This design was run with a modified .lib file in place of the original IHP SG13G2 PDK's. Gate delays, capacitances and power were changed (see the excerpt below), so these are not the results of the original IHP SG13G2. The PDK's .lef, .gds and wire RC files are unchanged.

File: src/rtl/usr_seq.sv
// Command sequencer for univ_shift_reg: takes a word, direction and shift count over
// valid/ready and plays them out as one LOAD, the requested shifts, then a hold.
module usr_seq #(
  parameter int N  = 4,
  parameter int CW = $clog2(N + 1)
) (
  input  logic          clk,
  input  logic          reset,
  input  logic          in_valid,
  output logic          in_ready,
  input  logic [N-1:0]  in_data,
  input  logic          in_dir,
  input  logic [CW-1:0] in_shamt,
  output logic [1:0]    ctrl,
  output logic [N-1:0]  d,
  output logic          busy,
  output logic          done,
  output logic [1:0]    dbg_state
);

  // Handshake: a command transfers on a rising edge where in_valid and in_ready are both
  // high (and reset is high); the upstream holds in_valid and its payload until then.

  typedef enum logic [1:0] {
    S_IDLE  = 2'd0,
    S_LOAD  = 2'd1,
    S_SHIFT = 2'd2,
    S_DONE  = 2'd3
  } state_t;

  localparam logic [1:0] OP_HOLD  = 2'b00;
  localparam logic [1:0] OP_SHL   = 2'b01;
  localparam logic [1:0] OP_SHR   = 2'b10;
  localparam logic [1:0] OP_LOAD  = 2'b11;

  localparam logic [CW-1:0] SHAMT_MAX = CW'(N);

  state_t        state_q, state_d;
  logic [1:0]    ctrl_q, ctrl_d;
  logic [N-1:0]  d_q, d_d;
  logic          dir_q, dir_d;
  logic [CW-1:0] cnt_q, cnt_d;
  logic          busy_q, busy_d;
  logic          done_q, done_d;

  logic [CW-1:0] shamt_sat;
  logic [1:0]    shift_op;

  assign shamt_sat = (in_shamt > SHAMT_MAX) ? SHAMT_MAX : in_shamt;
  assign shift_op  = dir_q ? OP_SHR : OP_SHL;

  // Outputs are computed for the state being entered so they are registered alongside it.
  always_comb begin
    state_d = state_q;
    ctrl_d  = OP_HOLD;
    d_d     = d_q;
    dir_d   = dir_q;
    cnt_d   = cnt_q;
    busy_d  = 1'b0;
    done_d  = 1'b0;
    case (state_q)
      S_IDLE: begin
        if (in_valid) begin
          state_d = S_LOAD;
          ctrl_d  = OP_LOAD;
          d_d     = in_data;
          dir_d   = in_dir;
          cnt_d   = shamt_sat;
          busy_d  = 1'b1;
        end
      end
      S_LOAD: begin
        busy_d = 1'b1;
        if (cnt_q != '0) begin
          state_d = S_SHIFT;
          ctrl_d  = shift_op;
        end else begin
          state_d = S_DONE;
          done_d  = 1'b1;
        end
      end
      S_SHIFT: begin
        busy_d = 1'b1;
        cnt_d  = cnt_q - CW'(1);
        if (cnt_q == CW'(1)) begin
          state_d = S_DONE;
          done_d  = 1'b1;
        end else begin
          ctrl_d = shift_op;
        end
      end
      S_DONE: begin
        state_d = S_IDLE;
      end
      default: begin
        state_d = S_IDLE;
      end
    endcase
  end

  always_ff @(posedge clk) begin
    if (!reset) begin
      state_q <= S_IDLE;
      ctrl_q  <= OP_HOLD;
      d_q     <= '0;
      dir_q   <= 1'b0;
      cnt_q   <= '0;
      busy_q  <= 1'b0;
      done_q  <= 1'b0;
    end else begin
      state_q <= state_d;
      ctrl_q  <= ctrl_d;
      d_q     <= d_d;
      dir_q   <= dir_d;
      cnt_q   <= cnt_d;
      busy_q  <= busy_d;
      done_q  <= done_d;
    end
  end

  assign in_ready  = (state_q == S_IDLE);
  assign ctrl      = ctrl_q;
  assign d         = d_q;
  assign busy      = busy_q;
  assign done      = done_q;
  assign dbg_state = state_q;

endmodule

File: config.mk
export PLATFORM = ihp-sg13g2
export DESIGN_NAME = usr_seq
export DESIGN_NICKNAME = d
export VERILOG_FILES = /design/src/rtl/usr_seq.sv
export SDC_FILE = /design/constraint.sdc
export NUM_CORES = 1
export LEC_CHECK = 0
export BUFFER_PORTS_ARGS = -buffer_cell sg13g2_buf_2
export CAP_MARGIN = 20
export CORE_AREA = 24 24 87 90
export CTS_CLUSTER_DIAMETER = 200
export DETAILED_ROUTE_END_ITERATION = 10
export DIE_AREA = 0 0 111 114
export GPL_TIMING_DRIVEN = 0
export LIB_FILES = /design/modified/sg13g2_stdcell_typ_1p20V_25C.lib
export SKIP_CTS_REPAIR_TIMING = 1
export SYNTH_ARGS = -nofsm -noshare
export SYNTH_HDL_FRONTEND = slang
export SYNTH_SLANG_ARGS = --single-unit
File: constraint.sdc
create_clock -name clk -period 0.95 [get_ports clk]
set_input_delay 0 -clock clk [delete_from_list [all_inputs] [get_ports clk]]
set_output_delay 0 -clock clk [all_outputs]
set_load 0.005 [all_outputs]
File: ihp-sg13g2_excerpts/config.mk
# From ihp-sg13g2/config.mk (excerpt)
# A value set with ?= is a default, which the design's own settings replace.
export DONT_USE_CELLS += \
sg13g2_lgcp_1 \
sg13g2_sighold \
sg13g2_slgcp_1 \
sg13g2_dfrbp_2
export MIN_ROUTING_LAYER    ?= Metal2
export MAX_ROUTING_LAYER    ?= Metal5
File: ihp-sg13g2_excerpts/tech.lef
# From ihp-sg13g2/lef/sg13g2_tech.lef (excerpt)
LAYER Metal2
  TYPE ROUTING ;
  DIRECTION VERTICAL ;
  PITCH 0.48 ;
  WIDTH 0.20 ;
END Metal2
LAYER Metal3
  TYPE ROUTING ;
  DIRECTION HORIZONTAL ;
  PITCH 0.42 ;
  WIDTH 0.20 ;
END Metal3
LAYER Metal4
  TYPE ROUTING ;
  DIRECTION VERTICAL ;
  PITCH 0.48 ;
  WIDTH 0.20 ;
END Metal4
LAYER Metal5
  TYPE ROUTING ;
  DIRECTION HORIZONTAL ;
  PITCH 0.42 ;
  WIDTH 0.20 ;
END Metal5
# From ihp-sg13g2/lef/sg13g2_stdcell.lef (excerpt)
SITE CoreSite
  CLASS CORE ;
  SIZE 0.48 BY 3.78 ;
END CoreSite
File: ihp-sg13g2_excerpts/setRC.tcl
# From ihp-sg13g2/setRC.tcl (excerpt)
# Resistance in kohm and capacitance in pF, per um of wire. Final timing uses extracted values instead.
set_layer_rc -layer Metal2 -resistance 2.53519E-03 -capacitance 1.69121E-04
set_layer_rc -layer Metal3 -resistance 1.54329E-03 -capacitance 1.82832E-04
set_layer_rc -layer Metal4 -resistance 6.31424E-04 -capacitance 1.66454E-04
set_layer_rc -layer Metal5 -resistance 6.84051E-04 -capacitance 8.57431E-05
set_wire_rc -signal -resistance 2.07259E-03 -capacitance 1.73072E-04
set_wire_rc -clock -resistance 2.48603E-03 -capacitance 1.44812E-04
File: ihp-sg13g2_excerpts/modified/cells.lib
/* modified .lib (not the original values) */
/* Excerpt of the modified library that the flow read. It holds, for a selection of cell families,
   the type with the most total area after synthesis of run 1. It also covers part of the worst
   setup path after layout of run 1. Some of that path's arcs have their delay table, with only the
   index points near the path's slews and loads. Further tables are examples, with their first few
   index points only. Everything else is left out. */
/* /design/modified/sg13g2_stdcell_typ_1p20V_25C.lib (modified) */
library (sg13g2_stdcell_typ_1p20V_25C) {
  delay_model : table_lookup;
  capacitive_load_unit (1,pf);
  leakage_power_unit : "1pW";
  time_unit : "1ns";
  voltage_unit : "1V";
  input_threshold_pct_fall : 50;
  input_threshold_pct_rise : 50;
  nom_voltage : 1.2;
  output_threshold_pct_fall : 50;
  output_threshold_pct_rise : 50;
  slew_lower_threshold_pct_fall : 20;
  slew_lower_threshold_pct_rise : 20;
  slew_upper_threshold_pct_fall : 80;
  slew_upper_threshold_pct_rise : 80;
  power_lut_template (POWER_7x7ds1) {
    variable_1 : input_transition_time;
    variable_2 : total_output_net_capacitance;
  }
  lu_table_template (TIMING_DELAY_7x7ds1) {
    variable_1 : input_net_transition;
    variable_2 : total_output_net_capacitance;
  }
  power_lut_template (passive_POWER_7x1ds1) {
    variable_1 : input_transition_time;
  }
  cell (sg13g2_a21oi_1) {
    area : 9.072;
    cell_leakage_power : 61.8176;
    pin (Y) {
      direction : "output";
      function : "!((A1*A2)+B1)";
      max_capacitance : 0.3;
      timing () {
        related_pin : "A2";
        timing_sense : negative_unate;
        timing_type : combinational;
        cell_rise (TIMING_DELAY_7x7ds1) {
          index_1 ("0.0186, 0.0966");
          index_2 ("0.001, 0.0234, 0.039");
          values ( \
            "0.0549455, 0.186451, 0.276798", \
            "0.0831245, 0.219637, 0.310125" \
          );
        }
      }
      internal_power () {
        related_pin : "B1";
        rise_power (POWER_7x7ds1) {
          index_1 ("0.0186, 0.0966");
          index_2 ("0.001, 0.0234, 0.039");
          values ( \
            "0.00273393, 0.0032794, 0.00322908", \
            "0.00266146, 0.00297601, 0.00303457" \
          );
        }
      }
    }
    pin (A1) {
      direction : "input";
      capacitance : 0.0036167;
      rise_capacitance : 0.0035831;
      fall_capacitance : 0.0036503;
    }
    pin (A2) {
      direction : "input";
      capacitance : 0.00365939;
      rise_capacitance : 0.00371498;
      fall_capacitance : 0.00360379;
    }
    pin (B1) {
      direction : "input";
      capacitance : 0.00345395;
      rise_capacitance : 0.00353856;
      fall_capacitance : 0.00336935;
    }
  }
  cell (sg13g2_and2_1) {
    area : 9.072;
    cell_leakage_power : 99.0792;
    pin (X) {
      direction : "output";
      function : "(A*B)";
      max_capacitance : 0.3;
      timing () {
        related_pin : "A";
        timing_sense : positive_unate;
        timing_type : combinational;
        cell_rise (TIMING_DELAY_7x7ds1) {
          index_1 ("0.0186, 0.0966");
          index_2 ("0.001, 0.0234, 0.039");
          values ( \
            "0.0875127, 0.178308, 0.235996", \
            "0.130003, 0.222083, 0.279671" \
          );
        }
      }
    }
    pin (A) {
      direction : "input";
      capacitance : 0.00320363;
      rise_capacitance : 0.00320591;
      fall_capacitance : 0.00320133;
    }
    pin (B) {
      direction : "input";
      capacitance : 0.00319551;
      rise_capacitance : 0.00326277;
      fall_capacitance : 0.00312825;
    }
  }
  cell (sg13g2_buf_2) {
    area : 9.072;
    pin (X) {
      direction : "output";
      function : "A";
      max_capacitance : 0.6;
      timing () {
        related_pin : "A";
        timing_sense : positive_unate;
        timing_type : combinational;
        cell_fall (TIMING_DELAY_7x7ds1) {
          index_1 ("0.0186, 0.0966, 0.174");
          index_2 ("0.001, 0.0468");
          values ( \
            "0.0604372, 0.121342", \
            "0.0963554, 0.158548", \
            "0.11997, 0.184048" \
          );
        }
      }
    }
    pin (A) {
      direction : "input";
      capacitance : 0.00366696;
      rise_capacitance : 0.0037282;
      fall_capacitance : 0.00360573;
    }
  }
  cell (sg13g2_buf_8) {
    area : 23.5872;
    cell_leakage_power : 346.345;
    pin (X) {
      direction : "output";
      function : "A";
      max_capacitance : 2.4;
    }
    pin (A) {
      direction : "input";
      capacitance : 0.0119921;
      rise_capacitance : 0.0121924;
      fall_capacitance : 0.0117918;
    }
  }
  cell (sg13g2_dfrbpq_1) {
    area : 48.9888;
    cell_leakage_power : 403.308;
    pin (Q) {
      direction : "output";
      function : "IQ";
      max_capacitance : 0.3;
      timing () {
        related_pin : "CLK";
        timing_sense : non_unate;
        timing_type : rising_edge;
        cell_fall (TIMING_DELAY_7x7ds1) {
          index_1 ("0.0186, 0.0966");
          index_2 ("0.001, 0.0234, 0.039");
          values ( \
            "0.123428, 0.167294, 0.194985", \
            "0.153515, 0.197482, 0.225282" \
          );
        }
      }
    }
    pin (CLK) {
      direction : "input";
      capacitance : 0.00315744;
      rise_capacitance : 0.00338506;
      fall_capacitance : 0.00289187;
      internal_power () {
        rise_power (passive_POWER_7x1ds1) {
          index_1 ("0.0186, 0.0966");
          values ( \
            "0.00961072, 0.00927463" \
          );
        }
      }
    }
    pin (D) {
      direction : "input";
      capacitance : 0.00161837;
      rise_capacitance : 0.00160686;
      fall_capacitance : 0.00162988;
    }
    pin (RESET_B) {
      direction : "input";
      capacitance : 0.00579879;
      rise_capacitance : 0.00581011;
      fall_capacitance : 0.00578935;
    }
    ff (IQ,IQN) {
      clear : "RESET_B'";
      clocked_on : "CLK";
      next_state : "D";
    }
  }
  cell (sg13g2_inv_1) {
    area : 5.4432;
    cell_leakage_power : 25.8313;
    pin (Y) {
      direction : "output";
      function : "!(A)";
      max_capacitance : 0.3;
      timing () {
        related_pin : "A";
        timing_sense : negative_unate;
        timing_type : combinational;
        cell_rise (TIMING_DELAY_7x7ds1) {
          index_1 ("0.0186, 0.0966");
          index_2 ("0.001, 0.0234");
          values ( \
            "0.0154235, 0.0636727", \
            "0.0298751, 0.0955342" \
          );
        }
      }
    }
    pin (A) {
      direction : "input";
      capacitance : 0.00412913;
      rise_capacitance : 0.00420365;
      fall_capacitance : 0.00405462;
    }
  }
  cell (sg13g2_mux2_2) {
    area : 19.9584;
    cell_leakage_power : 157.739;
    pin (X) {
      direction : "output";
      function : "(!S*A0)+(S*A1)";
      max_capacitance : 0.6;
      timing () {
        related_pin : "A0";
        timing_sense : positive_unate;
        timing_type : combinational;
        cell_rise (TIMING_DELAY_7x7ds1) {
          index_1 ("0.0186, 0.0966");
          index_2 ("0.001, 0.0468, 0.078");
          values ( \
            "0.0657083, 0.122466, 0.154741", \
            "0.093213, 0.150298, 0.182519" \
          );
        }
      }
    }
    pin (A0) {
      direction : "input";
      capacitance : 0.0027998;
      rise_capacitance : 0.00283967;
      fall_capacitance : 0.00275993;
    }
    pin (A1) {
      direction : "input";
      capacitance : 0.00290402;
      rise_capacitance : 0.00294403;
      fall_capacitance : 0.00286402;
    }
    pin (S) {
      direction : "input";
      capacitance : 0.0050926;
      rise_capacitance : 0.00513949;
      fall_capacitance : 0.00504571;
    }
  }
  cell (sg13g2_nand2_1) {
    area : 7.2576;
    cell_leakage_power : 34.9356;
    pin (Y) {
      direction : "output";
      function : "!(A*B)";
      max_capacitance : 0.3;
      timing () {
        related_pin : "B";
        timing_sense : negative_unate;
        timing_type : combinational;
        cell_fall (TIMING_DELAY_7x7ds1) {
          index_1 ("0.0186, 0.0966, 0.174");
          index_2 ("0.001, 0.0234");
          values ( \
            "0.0283993, 0.103822", \
            "0.0483525, 0.133699", \
            "0.0599167, 0.159051" \
          );
        }
      }
    }
    pin (A) {
      direction : "input";
      capacitance : 0.00277049;
      rise_capacitance : 0.00281053;
      fall_capacitance : 0.00273045;
    }
    pin (B) {
      direction : "input";
      capacitance : 0.002859;
      rise_capacitance : 0.00297219;
      fall_capacitance : 0.00274579;
    }
  }
  cell (sg13g2_nand2b_2) {
    area : 14.5152;
    pin (Y) {
      direction : "output";
      function : "!(!A_N*B)";
      max_capacitance : 0.6;
      timing () {
        related_pin : "A_N";
        timing_sense : positive_unate;
        timing_type : combinational;
        cell_fall (TIMING_DELAY_7x7ds1) {
          index_1 ("0.0186, 0.0966");
          index_2 ("0.001, 0.0468");
          values ( \
            "0.068213, 0.152469", \
            "0.0991335, 0.183571" \
          );
        }
      }
    }
    pin (A_N) {
      direction : "input";
      capacitance : 0.00211169;
      rise_capacitance : 0.00214281;
      fall_capacitance : 0.00208059;
    }
    pin (B) {
      direction : "input";
      capacitance : 0.00539103;
      rise_capacitance : 0.00548004;
      fall_capacitance : 0.00530202;
    }
  }
  cell (sg13g2_nor2_1) {
    area : 7.2576;
    cell_leakage_power : 41.4618;
    pin (Y) {
      direction : "output";
      function : "!(A+B)";
      max_capacitance : 0.3;
    }
    pin (A) {
      direction : "input";
      capacitance : 0.00352719;
      rise_capacitance : 0.00349413;
      fall_capacitance : 0.00356025;
    }
    pin (B) {
      direction : "input";
      capacitance : 0.00338611;
      rise_capacitance : 0.00347161;
      fall_capacitance : 0.00330059;
    }
  }
  cell (sg13g2_nor2_2) {
    area : 10.8864;
    pin (Y) {
      direction : "output";
      function : "!(A+B)";
      max_capacitance : 0.3;
      timing () {
        related_pin : "B";
        timing_sense : negative_unate;
        timing_type : combinational;
        cell_rise (TIMING_DELAY_7x7ds1) {
          index_1 ("0.0966, 0.174, 0.3294");
          index_2 ("0.001, 0.0234, 0.039, 0.0648");
          values ( \
            "0.0412679, 0.106594, 0.14394, 0.204188", \
            "0.0497168, 0.12929, 0.16994, 0.231847", \
            "0.0614339, 0.163998, 0.21335, 0.283417" \
          );
        }
      }
    }
    pin (A) {
      direction : "input";
      capacitance : 0.00673185;
      rise_capacitance : 0.00667882;
      fall_capacitance : 0.00678489;
    }
    pin (B) {
      direction : "input";
      capacitance : 0.00650101;
      rise_capacitance : 0.0066713;
      fall_capacitance : 0.00633071;
    }
  }
  cell (sg13g2_o21ai_1) {
    area : 9.072;
    cell_leakage_power : 97.5128;
    pin (Y) {
      direction : "output";
      function : "!((A1+A2)*B1)";
      max_capacitance : 0.3;
      timing () {
        related_pin : "A1";
        timing_sense : negative_unate;
        timing_type : combinational;
        cell_rise (TIMING_DELAY_7x7ds1) {
          index_1 ("0.0186, 0.0966, 0.174");
          index_2 ("0.001, 0.0234");
          values ( \
            "0.0748625, 0.250462", \
            "0.10679, 0.286756", \
            "0.12755, 0.317817" \
          );
        }
      }
      internal_power () {
        related_pin : "B1";
        rise_power (POWER_7x7ds1) {
          index_1 ("0.0186, 0.0966");
          index_2 ("0.001, 0.0234, 0.039");
          values ( \
            "0.00264099, 0.00344187, 0.00342998", \
            "0.00240182, 0.0030738, 0.00313457" \
          );
        }
      }
    }
    pin (A1) {
      direction : "input";
      capacitance : 0.00337155;
      rise_capacitance : 0.00346418;
      fall_capacitance : 0.00327892;
    }
    pin (A2) {
      direction : "input";
      capacitance : 0.0033406;
      rise_capacitance : 0.00352754;
      fall_capacitance : 0.00315366;
    }
    pin (B1) {
      direction : "input";
      capacitance : 0.00320963;
      rise_capacitance : 0.00329962;
      fall_capacitance : 0.00311964;
    }
  }
  cell (sg13g2_or2_1) {
    area : 9.072;
    cell_leakage_power : 49.4048;
    pin (X) {
      direction : "output";
      function : "(A+B)";
      max_capacitance : 0.3;
      timing () {
        related_pin : "A";
        timing_sense : positive_unate;
        timing_type : combinational;
        cell_rise (TIMING_DELAY_7x7ds1) {
          index_1 ("0.0186, 0.0966, 0.174");
          index_2 ("0.001, 0.0234, 0.039");
          values ( \
            "0.0535484, 0.116224, 0.157485", \
            "0.0888539, 0.152027, 0.193338", \
            "0.111622, 0.175621, 0.216894" \
          );
        }
      }
    }
    pin (A) {
      direction : "input";
      capacitance : 0.00340687;
      rise_capacitance : 0.00339383;
      fall_capacitance : 0.0034199;
    }
    pin (B) {
      direction : "input";
      capacitance : 0.00317003;
      rise_capacitance : 0.00324156;
      fall_capacitance : 0.00309847;
    }
  }
  cell (sg13g2_tiehi) {
    area : 7.2576;
    cell_leakage_power : 52.2595;
    pin (L_HI) {
      direction : "output";
      function : "1";
    }
  }
  cell (sg13g2_xnor2_1) {
    area : 14.5152;
    cell_leakage_power : 163.604;
    pin (Y) {
      direction : "output";
      function : "!(A^B)";
      max_capacitance : 0.3;
      timing () {
        related_pin : "A";
        timing_sense : non_unate;
        timing_type : combinational;
        cell_rise (TIMING_DELAY_7x7ds1) {
          index_1 ("0.0186, 0.0966, 0.174");
          index_2 ("0.001, 0.0234, 0.039");
          values ( \
            "0.0451488, 0.154724, 0.229368", \
            "0.0680084, 0.181424, 0.25637", \
            "0.0822092, 0.204485, 0.280078" \
          );
        }
      }
    }
    pin (A) {
      direction : "input";
      capacitance : 0.0081516;
      rise_capacitance : 0.00819972;
      fall_capacitance : 0.00810347;
    }
    pin (B) {
      direction : "input";
      capacitance : 0.00737805;
      rise_capacitance : 0.00740893;
      fall_capacitance : 0.00734716;
    }
  }
}
Results with the modified .lib:
### Use of the excerpt's cells after synthesis of run 1

Cells by type:

| cell | number | area (sq um) |
|---|---|---|
| dfrbpq_1 | 14 | 685.8 |
| a21oi_1 | 13 | 117.9 |
| o21ai_1 | 10 | 90.7 |
| nand2_1 | 8 | 58.1 |
| nor2_1 | 7 | 50.8 |
| inv_1 | 7 | 38.1 |
| buf_8 | 1 | 23.6 |
| mux2_2 | 1 | 20.0 |
| and2_1 | 2 | 18.1 |
| or2_1 | 2 | 18.1 |
| nand2b_2 | 1 | 14.5 |
| xnor2_1 | 1 | 14.5 |
| nor2_2 | 1 | 10.9 |
| tiehi | 1 | 7.3 |
| types not in the excerpt (8) | 12 | 121.5 |
| total | 81 | 1290.0 |

### Cell delays on the worst setup path of the routed design of run 1

Loads are pin plus wire capacitance. Wire resistance can move a delay away from a plain table lookup.

| launch | value |
|---|---|
| path type | register to register |
| clock arrival at the launching flip-flop | 0.1784 ns |

Arc by arc:

| cell | pins | transitions | wire delay to the input (ns) | input slew (ns) | fanout | load capacitance (pF) | arc delay (ns) |
|---|---|---|---|---|---|---|---|
| dfrbpq_1 | CLK to Q | rise to fall | 0.0000 | 0.0781 | 4 | 0.0244 | 0.1921 |
| buf_2 | A to X | fall to fall | 0.0001 | 0.0646 | 8 | 0.0382 | 0.1311 |
| nand2b_2 | A_N to Y | fall to fall | 0.0009 | 0.0705 | 8 | 0.0430 | 0.1655 |
| nor2_2 | B to Y | fall to rise | 0.0009 | 0.1144 | 6 | 0.0295 | 0.1266 |
| nand2_1 | B to Y | rise to fall | 0.0001 | 0.1145 | 1 | 0.0043 | 0.0640 |
| a21oi_1 | A2 to Y | fall to rise | 0.0000 | 0.0371 | 1 | 0.0045 | 0.0823 |

| at the end point | value |
|---|---|
| arrival | 0.9420 ns |
| required time | 1.0330 ns |
| setup slack | 0.0910 ns |

Results with the modified .lib:
==> results of run 1 <==
-- final timing paths --
check | slack [ns] | startpoint | endpoint
worst min register to register | 0.25 | dir_q | ctrl[1]
worst min-delay path | 0.04 | in_valid | busy
worst max-delay path | 0.09 | dbg_state[0] | dir_q
worst max register to register | 0.09 | dbg_state[0] | dir_q
-- synth_stat cells --
master    instances  share of area [%]
nand2b_1          2                1.4
dfrbpq_1         14                 53
xnor2_1           1                1.1
nand2_1           8                4.5
o21ai_1          10                7.0
nor3_1            4                2.8
a21oi_1          13                9.1
nor2b_2           1               0.98
nor2_1            7                3.9
and3_1            1               0.98
nand3_1           1               0.70
a21o_1            1               0.98
nor2_2            1               0.84
nand2b_2          1                1.1
or2_1             2                1.4
a22oi_1           1               0.84
mux2_2            1                1.5
inv_1             7                3.0
nor2b_1           1               0.70
buf_8             1                1.8
and2_1            2                1.4
tiehi             1               0.56
-- sequential cells by signal, summed over array words and instances (netlist names) --
name	flops
dir_q	1
dbg_state	2
ctrl	2
cnt_q	3
d	4
done	1
busy	1
-- final cells by class --
class | instances | area [um2] | area share, %
flip-flops and latches | 14 | 687.7 | 39.81
inverters | 7 | 38.10 | 2.206
clock buffers | 3 | 27.22 | 1.576
plain buffers | 1 | 23.59 | 1.366
repair buffers | 30 | 313.9 | 18.17
tie cells | 14 | 101.6 | 5.882
multi-input cells | 58 | 535.2 | 30.99
-- metal layers --
metal	share of wire, %	track usage [%]
Metal3	35	3.723
Metal5	0	0
Metal4	4.6	0.5399
Metal2	60	8.947
-- cell families after synthesis --
| group | count (synthesis) | share of synthesized area, % |
|---|---|---|
| muxes | 1 | 1.547 |
| other | 1 | 0.5626 |
| xor gates and xnor gates | 1 | 1.125 |
| DFF | 14 | 53.17 |
| AOI/OAI and AO/OA | 25 | 18.00 |
| and+or+nand+nor | 31 | 20.82 |
| buffers and inverters | 8 | 4.782 |
-- worst reg2reg max path, stage delays in order, from the launching register on --
cell and delay, ns:
dfrbpq_1 0.19, buf_2 0.13, nand2b_2 0.17, nor2_2 0.13, nand2_1 0.06, a21oi_1 0.08
-- power by group through the flow --
stage	registers (mW)	logic [mW]	clock network, mW
finish	0.817	0.383	0.220
global route	0.824	0.423	0.252
CTS	0.813	0.359	0.234
detailed placement	0.831	0.355	0
global placement	0.838	0.332	0
floorplan	0.831	0.217	0
-- cell usage in the layout, fill, tap and decap left out, drive strengths merged --
cell type / Yosys / final
a21o: 1 / 1
nand2b: 3 / 3
a22oi: 1 / 1
nand2: 8 / 8
nor3: 4 / 4
o21ai: 10 / 10
inv: 7 / 7
and3: 1 / 1
nor2b: 2 / 2
tiehi: 1 / 14
a21oi: 13 / 13
or2: 2 / 2
dfrbpq: 14 / 14
dlygate4sd3: 0 / 6
nor2: 8 / 8
xnor2: 1 / 1
buf: 1 / 28
and2: 2 / 2
mux2: 1 / 1
nand3: 1 / 1
==> results.cfg, run 1 <==
[detailed_routing]
wl_metal3_um = 953
drt_wl_total_mm = 2.733
drt-pass1-iter-count = 4
wire_per_inst_um = 21.52
num_vias = 676
drc = 0
wl_metal2_mm = 1.652
viasPerCell = 5.323
metal4_length_um = 127
drtIter0Drc = 79
drtAntennaViolNets = 0

[place]
place_area_um2 = 1597
dp_slack_ns = 0.03503
dp_cells = 118
dpl.hpwl_mm = 2.115
place_congestion = 0.4868
io_buffer_count = 21

[cts]
cts_buffer_depth = 2
root_buffer = buf_2
cts_num_sinks = 14
cts.reportedPaths.clkPinSlew_ns = 0.09
cts_buffers = 3
htree_levels = 1
cts_tree = done
clk_latency_ns = 0.19

[global_route]
grt_pass1_wl_mm = 4.204
grt_max_degree = 9
antenna_found_initial = 0
grt_usage_pct = 3.098
globalRouteOverflowTotal = 0
grt_pass1_vias = 632

[worst_hold_path]
min_delay_path_depth = 3
hold_path.class = in -> reg

[setup_path]
end_kind = flop
critPathSlowestCell = dfrbpq_1
crit_family = simple AND/OR/NAND/NOR gates
cp.depth = 5
crit_fanout = 8
path_class = reg -> reg
rr_worst_depth = 5
crit_buf_inv = 1
max_stage_delay_ns = 0.19
worstPathArrival_ns = 0.94
start_kind = flop
required_ns = 1.03
path_cells = buf_2 -> nand2b_2 -> nor2_2 -> nand2_1 -> a21oi_1

[timing]
slew_viol_final = 0
finalClockSkew_ns = 0.009054
post-route-period-util_pct = 90.42
tightestPinTransition_ns = 0.1752
setup_violations = 0
drv_fanout = 0
fin_crit_ns = 0.8590
max_freq_mhz = 1164
tns_ns = 0
finalHoldViolCount = 0
fin_ws_ns = 0.09100
holdWs_ns = 0.03671
slew_headroom_pct = 93.01

[synthesis]
ys_warn_count = 1
synth_cells = 81
syn_avg_cell_area_um2 = 15.93
synth.cell_area_um2 = 1290
ys_types = 22
ys_seq_area_share_pct = 53.17
ys_ff_latch = 14

[finish]
postLayoutCoreUtil_pct = 45.42
nFillCells = 241
stdcell_area_um2 = 1727
nets = 140
diodes = 0
instances_no_fill = 127
drive_gt1_share_pct = 25.20
area_growth_pct = 33.90

[power]
leakage_nw = 116.3
powerDensity_nw_per_um2 = 821.7
total_power_mw = 1.419
power_frac_comb_pct = 27.0
power_frac_seq_pct = 57.5
power.net_switching_mw = 0.3445
ir_worst_vdd_uv = 4556
p_int_mw = 1.075
swShare_pct = 24.28
power_frac_clock_pct = 15.5

[run]
max_cap_viol_count = 0

[die]
core_area_um2 = 3803
die_y_um = 114
start_util_pct = 33.92
taps = 0
rows = 16
die_w_um = 111
pin_count = 22
die-area_um2 = 12650

[status]
status = finished clean
No activity file was read; power rests on OpenSTA's default activity.
==> run 2, diff against run 1 <==
Clock period 0.95 ns to 0.8 ns, I/O delays scaled along.
Results with the modified .lib:
==> results.cfg, run 2 (same netlist as run 1, synthesis figures left out) <==
[setup_path]
crit_fanout = 8
path_class = reg -> reg
r2r_slack_ns = -0.06
end_kind = flop
start_kind = flop
rr_worst_depth = 5
worstPathArrival_ns = 0.94
required_ns = 0.88

[die]
die_w_um = 111
rows = 16
taps = 0
pin_count = 22
die_y_um = 114
core_area_um2 = 3803
start_util_pct = 33.92
die-area_um2 = 12650

[detailed_routing]
drt_wl_total_mm = 3.014
drtIter0Drc = 89
drt-pass1-iter-count = 4
wire_per_inst_um = 22.66
drc = 0
drtAntennaViolNets = 0
viasPerCell = 5.391
num_vias = 717

[place]
io_buffer_count = 21
place_congestion = 0.4868
dpl.hpwl_mm = 2.115
dp_slack_ns = -0.1150

[timing]
post-route-period-util_pct = 107.8
finalClockSkew_ns = 0.009250
setup_violations = 3
holdWs_ns = -0.04632
rsz0062_at_grt = yes
drv_fanout = 0
tightestPinTransition_ns = 0.2117
slew_viol_final = 0
max_freq_mhz = 1160
tns_ns = -0.06919
finalHoldViolCount = 2
slew_headroom_pct = 91.56
fin_crit_ns = 0.8621
fin_ws_ns = -0.06210

[finish]
final_common_cell = buf_2
largest_reg_flops = 4
drive_gt1_share_pct = 30.08
nets = 146
postLayoutCoreUtil_pct = 48.00
area_growth_pct = 41.49
diodes = 0
final_cell_mix = 25 x buf_2, 14 x tiehi, 12 x dfrbpq_1

[cts]
cts_num_sinks = 14
htree_levels = 1
clk_latency_ns = 0.19
cts_buffers = 3
root_buffer = buf_2
cts.reportedPaths.clkPinSlew_ns = 0.09
cts_buffer_depth = 2
cts_tree = done

[global_route]
grt_usage_pct = 3.098
grt_pass1_vias = 632
grt_max_degree = 9
grt_pass1_wl_mm = 4.204
antenna_found_initial = 0
globalRouteOverflowTotal = 0

[worst_hold_path]
hold_path.class = in -> reg
min_delay_path_depth = 3

[power]
powerDensity_nw_per_um2 = 970.1
leakage_nw = 114.2
total_power_mw = 1.771
ir_worst_vdd_uv = 4613

[status]
status = finished with violations
violations = negative hold slack, negative setup slack

[run]
max_cap_viol_count = 0
-- run 2: power breakdown --
group	internal, mW	switching, mW
combinational	0.302	0.235
clock	0.105	0.159
sequential	0.922	0.0481
total	1.33	0.442
-- run 2: per-stage QoR --
step                      cell area [um2]  std cells
after floorplan                      1384         94
after global placement               1575        115
after detailed placement             1597        118
after CTS                            1624        121
after global routing                 1825        133
final                                1825        133
-- run 2: worst max-delay path, cell delays in order (launching register included) --
cell and delay [ns]:
dfrbpq_2 0.18, buf_8 0.08, nand2b_2 0.16, nor2_2 0.14, nand2_1 0.08, a21oi_1 0.12
-- run 2: path summary, 6_finish.rpt --
| kind | start | end |
|---|---|---|
| hold reg to reg | dir_q | ctrl[1] |
| setup / recovery | dbg_state[0] | dir_q |
| hold / removal | reset | cnt_q[0] |
| setup reg to reg | dbg_state[0] | dir_q |
-- run 2: area by class of cell --
class	count	area, um2
Buffer	1	23.59
Clock buffer	3	27.22
Fill cell	222	1978
Inverter	7	43.55
Multi-Input combinational cell	58	560.6
Sequential cell	14	689.5
Tie cell	14	101.6
Timing Repair Buffer	36	379.2
-- run 2: layer usage --
metal / track usage (%) / vias up / share of wire (%) / routed length, um
Metal1: - / 374 / - / -
Metal2: 8.947 / 320 / 64 / 1915
Metal3: 3.723 / 23 / 33 / 1003
Metal4: 0.5399 / 0 / 3.1 / 94
Metal5: 0 / - / 0 / 0
==> run 3, diff against run 2 <==
Settings changed: ABC_CLOCK_PERIOD_IN_PS set to 800, CELL_PAD_IN_SITES_DETAIL_PLACEMENT set to 0, CELL_PAD_IN_SITES_GLOBAL_PLACEMENT set to 1, PLACE_DENSITY set to 0.67.
Results with the modified .lib:
==> results.cfg, run 3 (same netlist as run 1, synthesis figures left out) <==
[setup_path]
worstPathArrival_ns = 0.87
crit_fanout = 8
start_kind = flop
rr_worst_depth = 5
path_class = reg -> reg
critPathLaunch = dbg_state[0]
end_kind = flop
r2r_start = dbg_state[0]
reg2reg_to = dir_q
required_ns = 0.88
r2r_slack_ns = 0.02
endpoint = dir_q

[timing]
drv_fanout = 0
rsz0062_at_grt = yes
slew_viol_final = 0
fin_crit_ns = 0.7841
finalClockSkew_ns = 0.0005177
finalHoldViolCount = 0
post-route-period-util_pct = 98.02
tightestPinTransition_ns = 0.1958
setup_violations = 0
slew_headroom_pct = 92.19
max_freq_mhz = 1275

[global_route]
grt_busiest_layer = Metal2
grt_pass1_wl_mm = 4.003
grtUsagemetal3_pct = 4.348
grt_util_metal4_pct = 0
antenna_found_initial = 0
globalRouteOverflowTotal = 0
grt_pass1_vias = 659
grtUsagemetal2_pct = 7.944
grt_max_degree = 9
grt_usage_pct = 2.950

[power]
swShare_pct = 23.24
powerDensity_nw_per_um2 = 947.5
power_frac_seq_pct = 55.6
power_frac_clock_pct = 14.2
p_int_mw = 1.339
power.net_switching_mw = 0.4054
leakage_nw = 109.6
power_frac_comb_pct = 30.2
ir_worst_vdd_uv = 4004

[detailed_routing]
drc = 0
drt-pass1-iter-count = 4
viasPerCell = 4.925
drtAntennaViolNets = 0
drt_wl_total_mm = 2.565
drtIter0Drc = 20
num_vias = 655
wire_per_inst_um = 19.29

[finish]
diodes = 0
stdcell_area_um2 = 1842
final_cell_mix = 24 x buf_2, 14 x tiehi, 12 x a21oi_1, 12 x dfrbpq_1, 10 x o21ai_1
nets = 146
instances_no_fill = 133
largest_reg_flops = 4
area_growth_pct = 42.76
final_common_cell = buf_2
drive_gt1_share_pct = 27.82

[status]
status = finished clean

[cts]
htree_levels = 1
cts_buffers = 3
cts.reportedPaths.clkPinSlew_ns = 0.08
clk_latency_ns = 0.18
cts_buffer_depth = 2
root_buffer = buf_2
cts_tree = done
cts_num_sinks = 14

[die]
die_w_um = 111
start_util_pct = 33.92
rows = 16
core_area_um2 = 3803
die-area_um2 = 12650
die_y_um = 114
taps = 0
pin_count = 22

[place]
io_buffer_count = 21
dpl.hpwl_mm = 2.036
place_area_um2 = 1597
dp_cells = 118
place_congestion = 0.4799

[run]
max_cap_viol_count = 0

[worst_hold_path]
hold_path.class = in -> reg
==> run 3: final cells by class <==
class	count	area (um2)
fillers	239	1961
repair buffers	36	404.6
inverters	7	38.10
plain buffers	1	23.59
clock buffers	3	27.22
multi-input cells	58	557.0
flip-flops and latches	14	689.5
tie cells	14	101.6
==> run 3: worst min-delay path by stage <==
stage | end | cells past startpoint | startpoint | slack [ns]
floorplan | cnt_q[0] | 2 | reset | 0.07
detailed placement | cnt_q[0] | 3 | reset | 0.16
finish | done | 2 | reset | 0.01
global route | done | 2 | reset | 0.003
global placement | cnt_q[0] | 3 | reset | 0.16
CTS | cnt_q[0] | 3 | reset | -0.04
==> run 3: metrics by stage <==
step	total power, mW	setup slack, ns	hold slack [ns]	TNS (ns)	utilization, %
finish	1.745	0.01588	0.01245	0	48.43
floorplan	1.244	0.09654	0.07415	0	-
global placement	1.399	0.01765	0.1577	0	41.41
detailed placement	1.413	-0.1186	0.1604	-0.8444	41.98
global route	1.848	-0.03312	0.002649	-0.1681	48.43
CTS	1.657	-0.1503	-0.03708	-1.237	42.70
==> run 3: metal layers <==
layer | part of all wire (%) | routed length (um)
Metal2 | 62 | 1580
Metal3 | 37 | 960
Metal4 | 0.97 | 25
Metal5 | 0 | 0
==> run 3: power by group through the flow <==
stage | combinational, mW | sequential, mW | clock [mW]
2_1_floorplan | 0.258 | 0.986 | 0
3_3_place_gp | 0.401 | 0.998 | 0
3_5_place_dp | 0.426 | 0.987 | 0
4_1_cts | 0.428 | 0.967 | 0.262
5_1_grt | 0.583 | 0.976 | 0.288
6_report | 0.527 | 0.971 | 0.247
==> run 3: worst max-delay path: stages (launching register included) <==
cell and delay, ns:
dfrbpq_2 0.18, buf_8 0.08, nand2b_2 0.15, nor2_2 0.13
nand2_1 0.07, a21oi_1 0.07
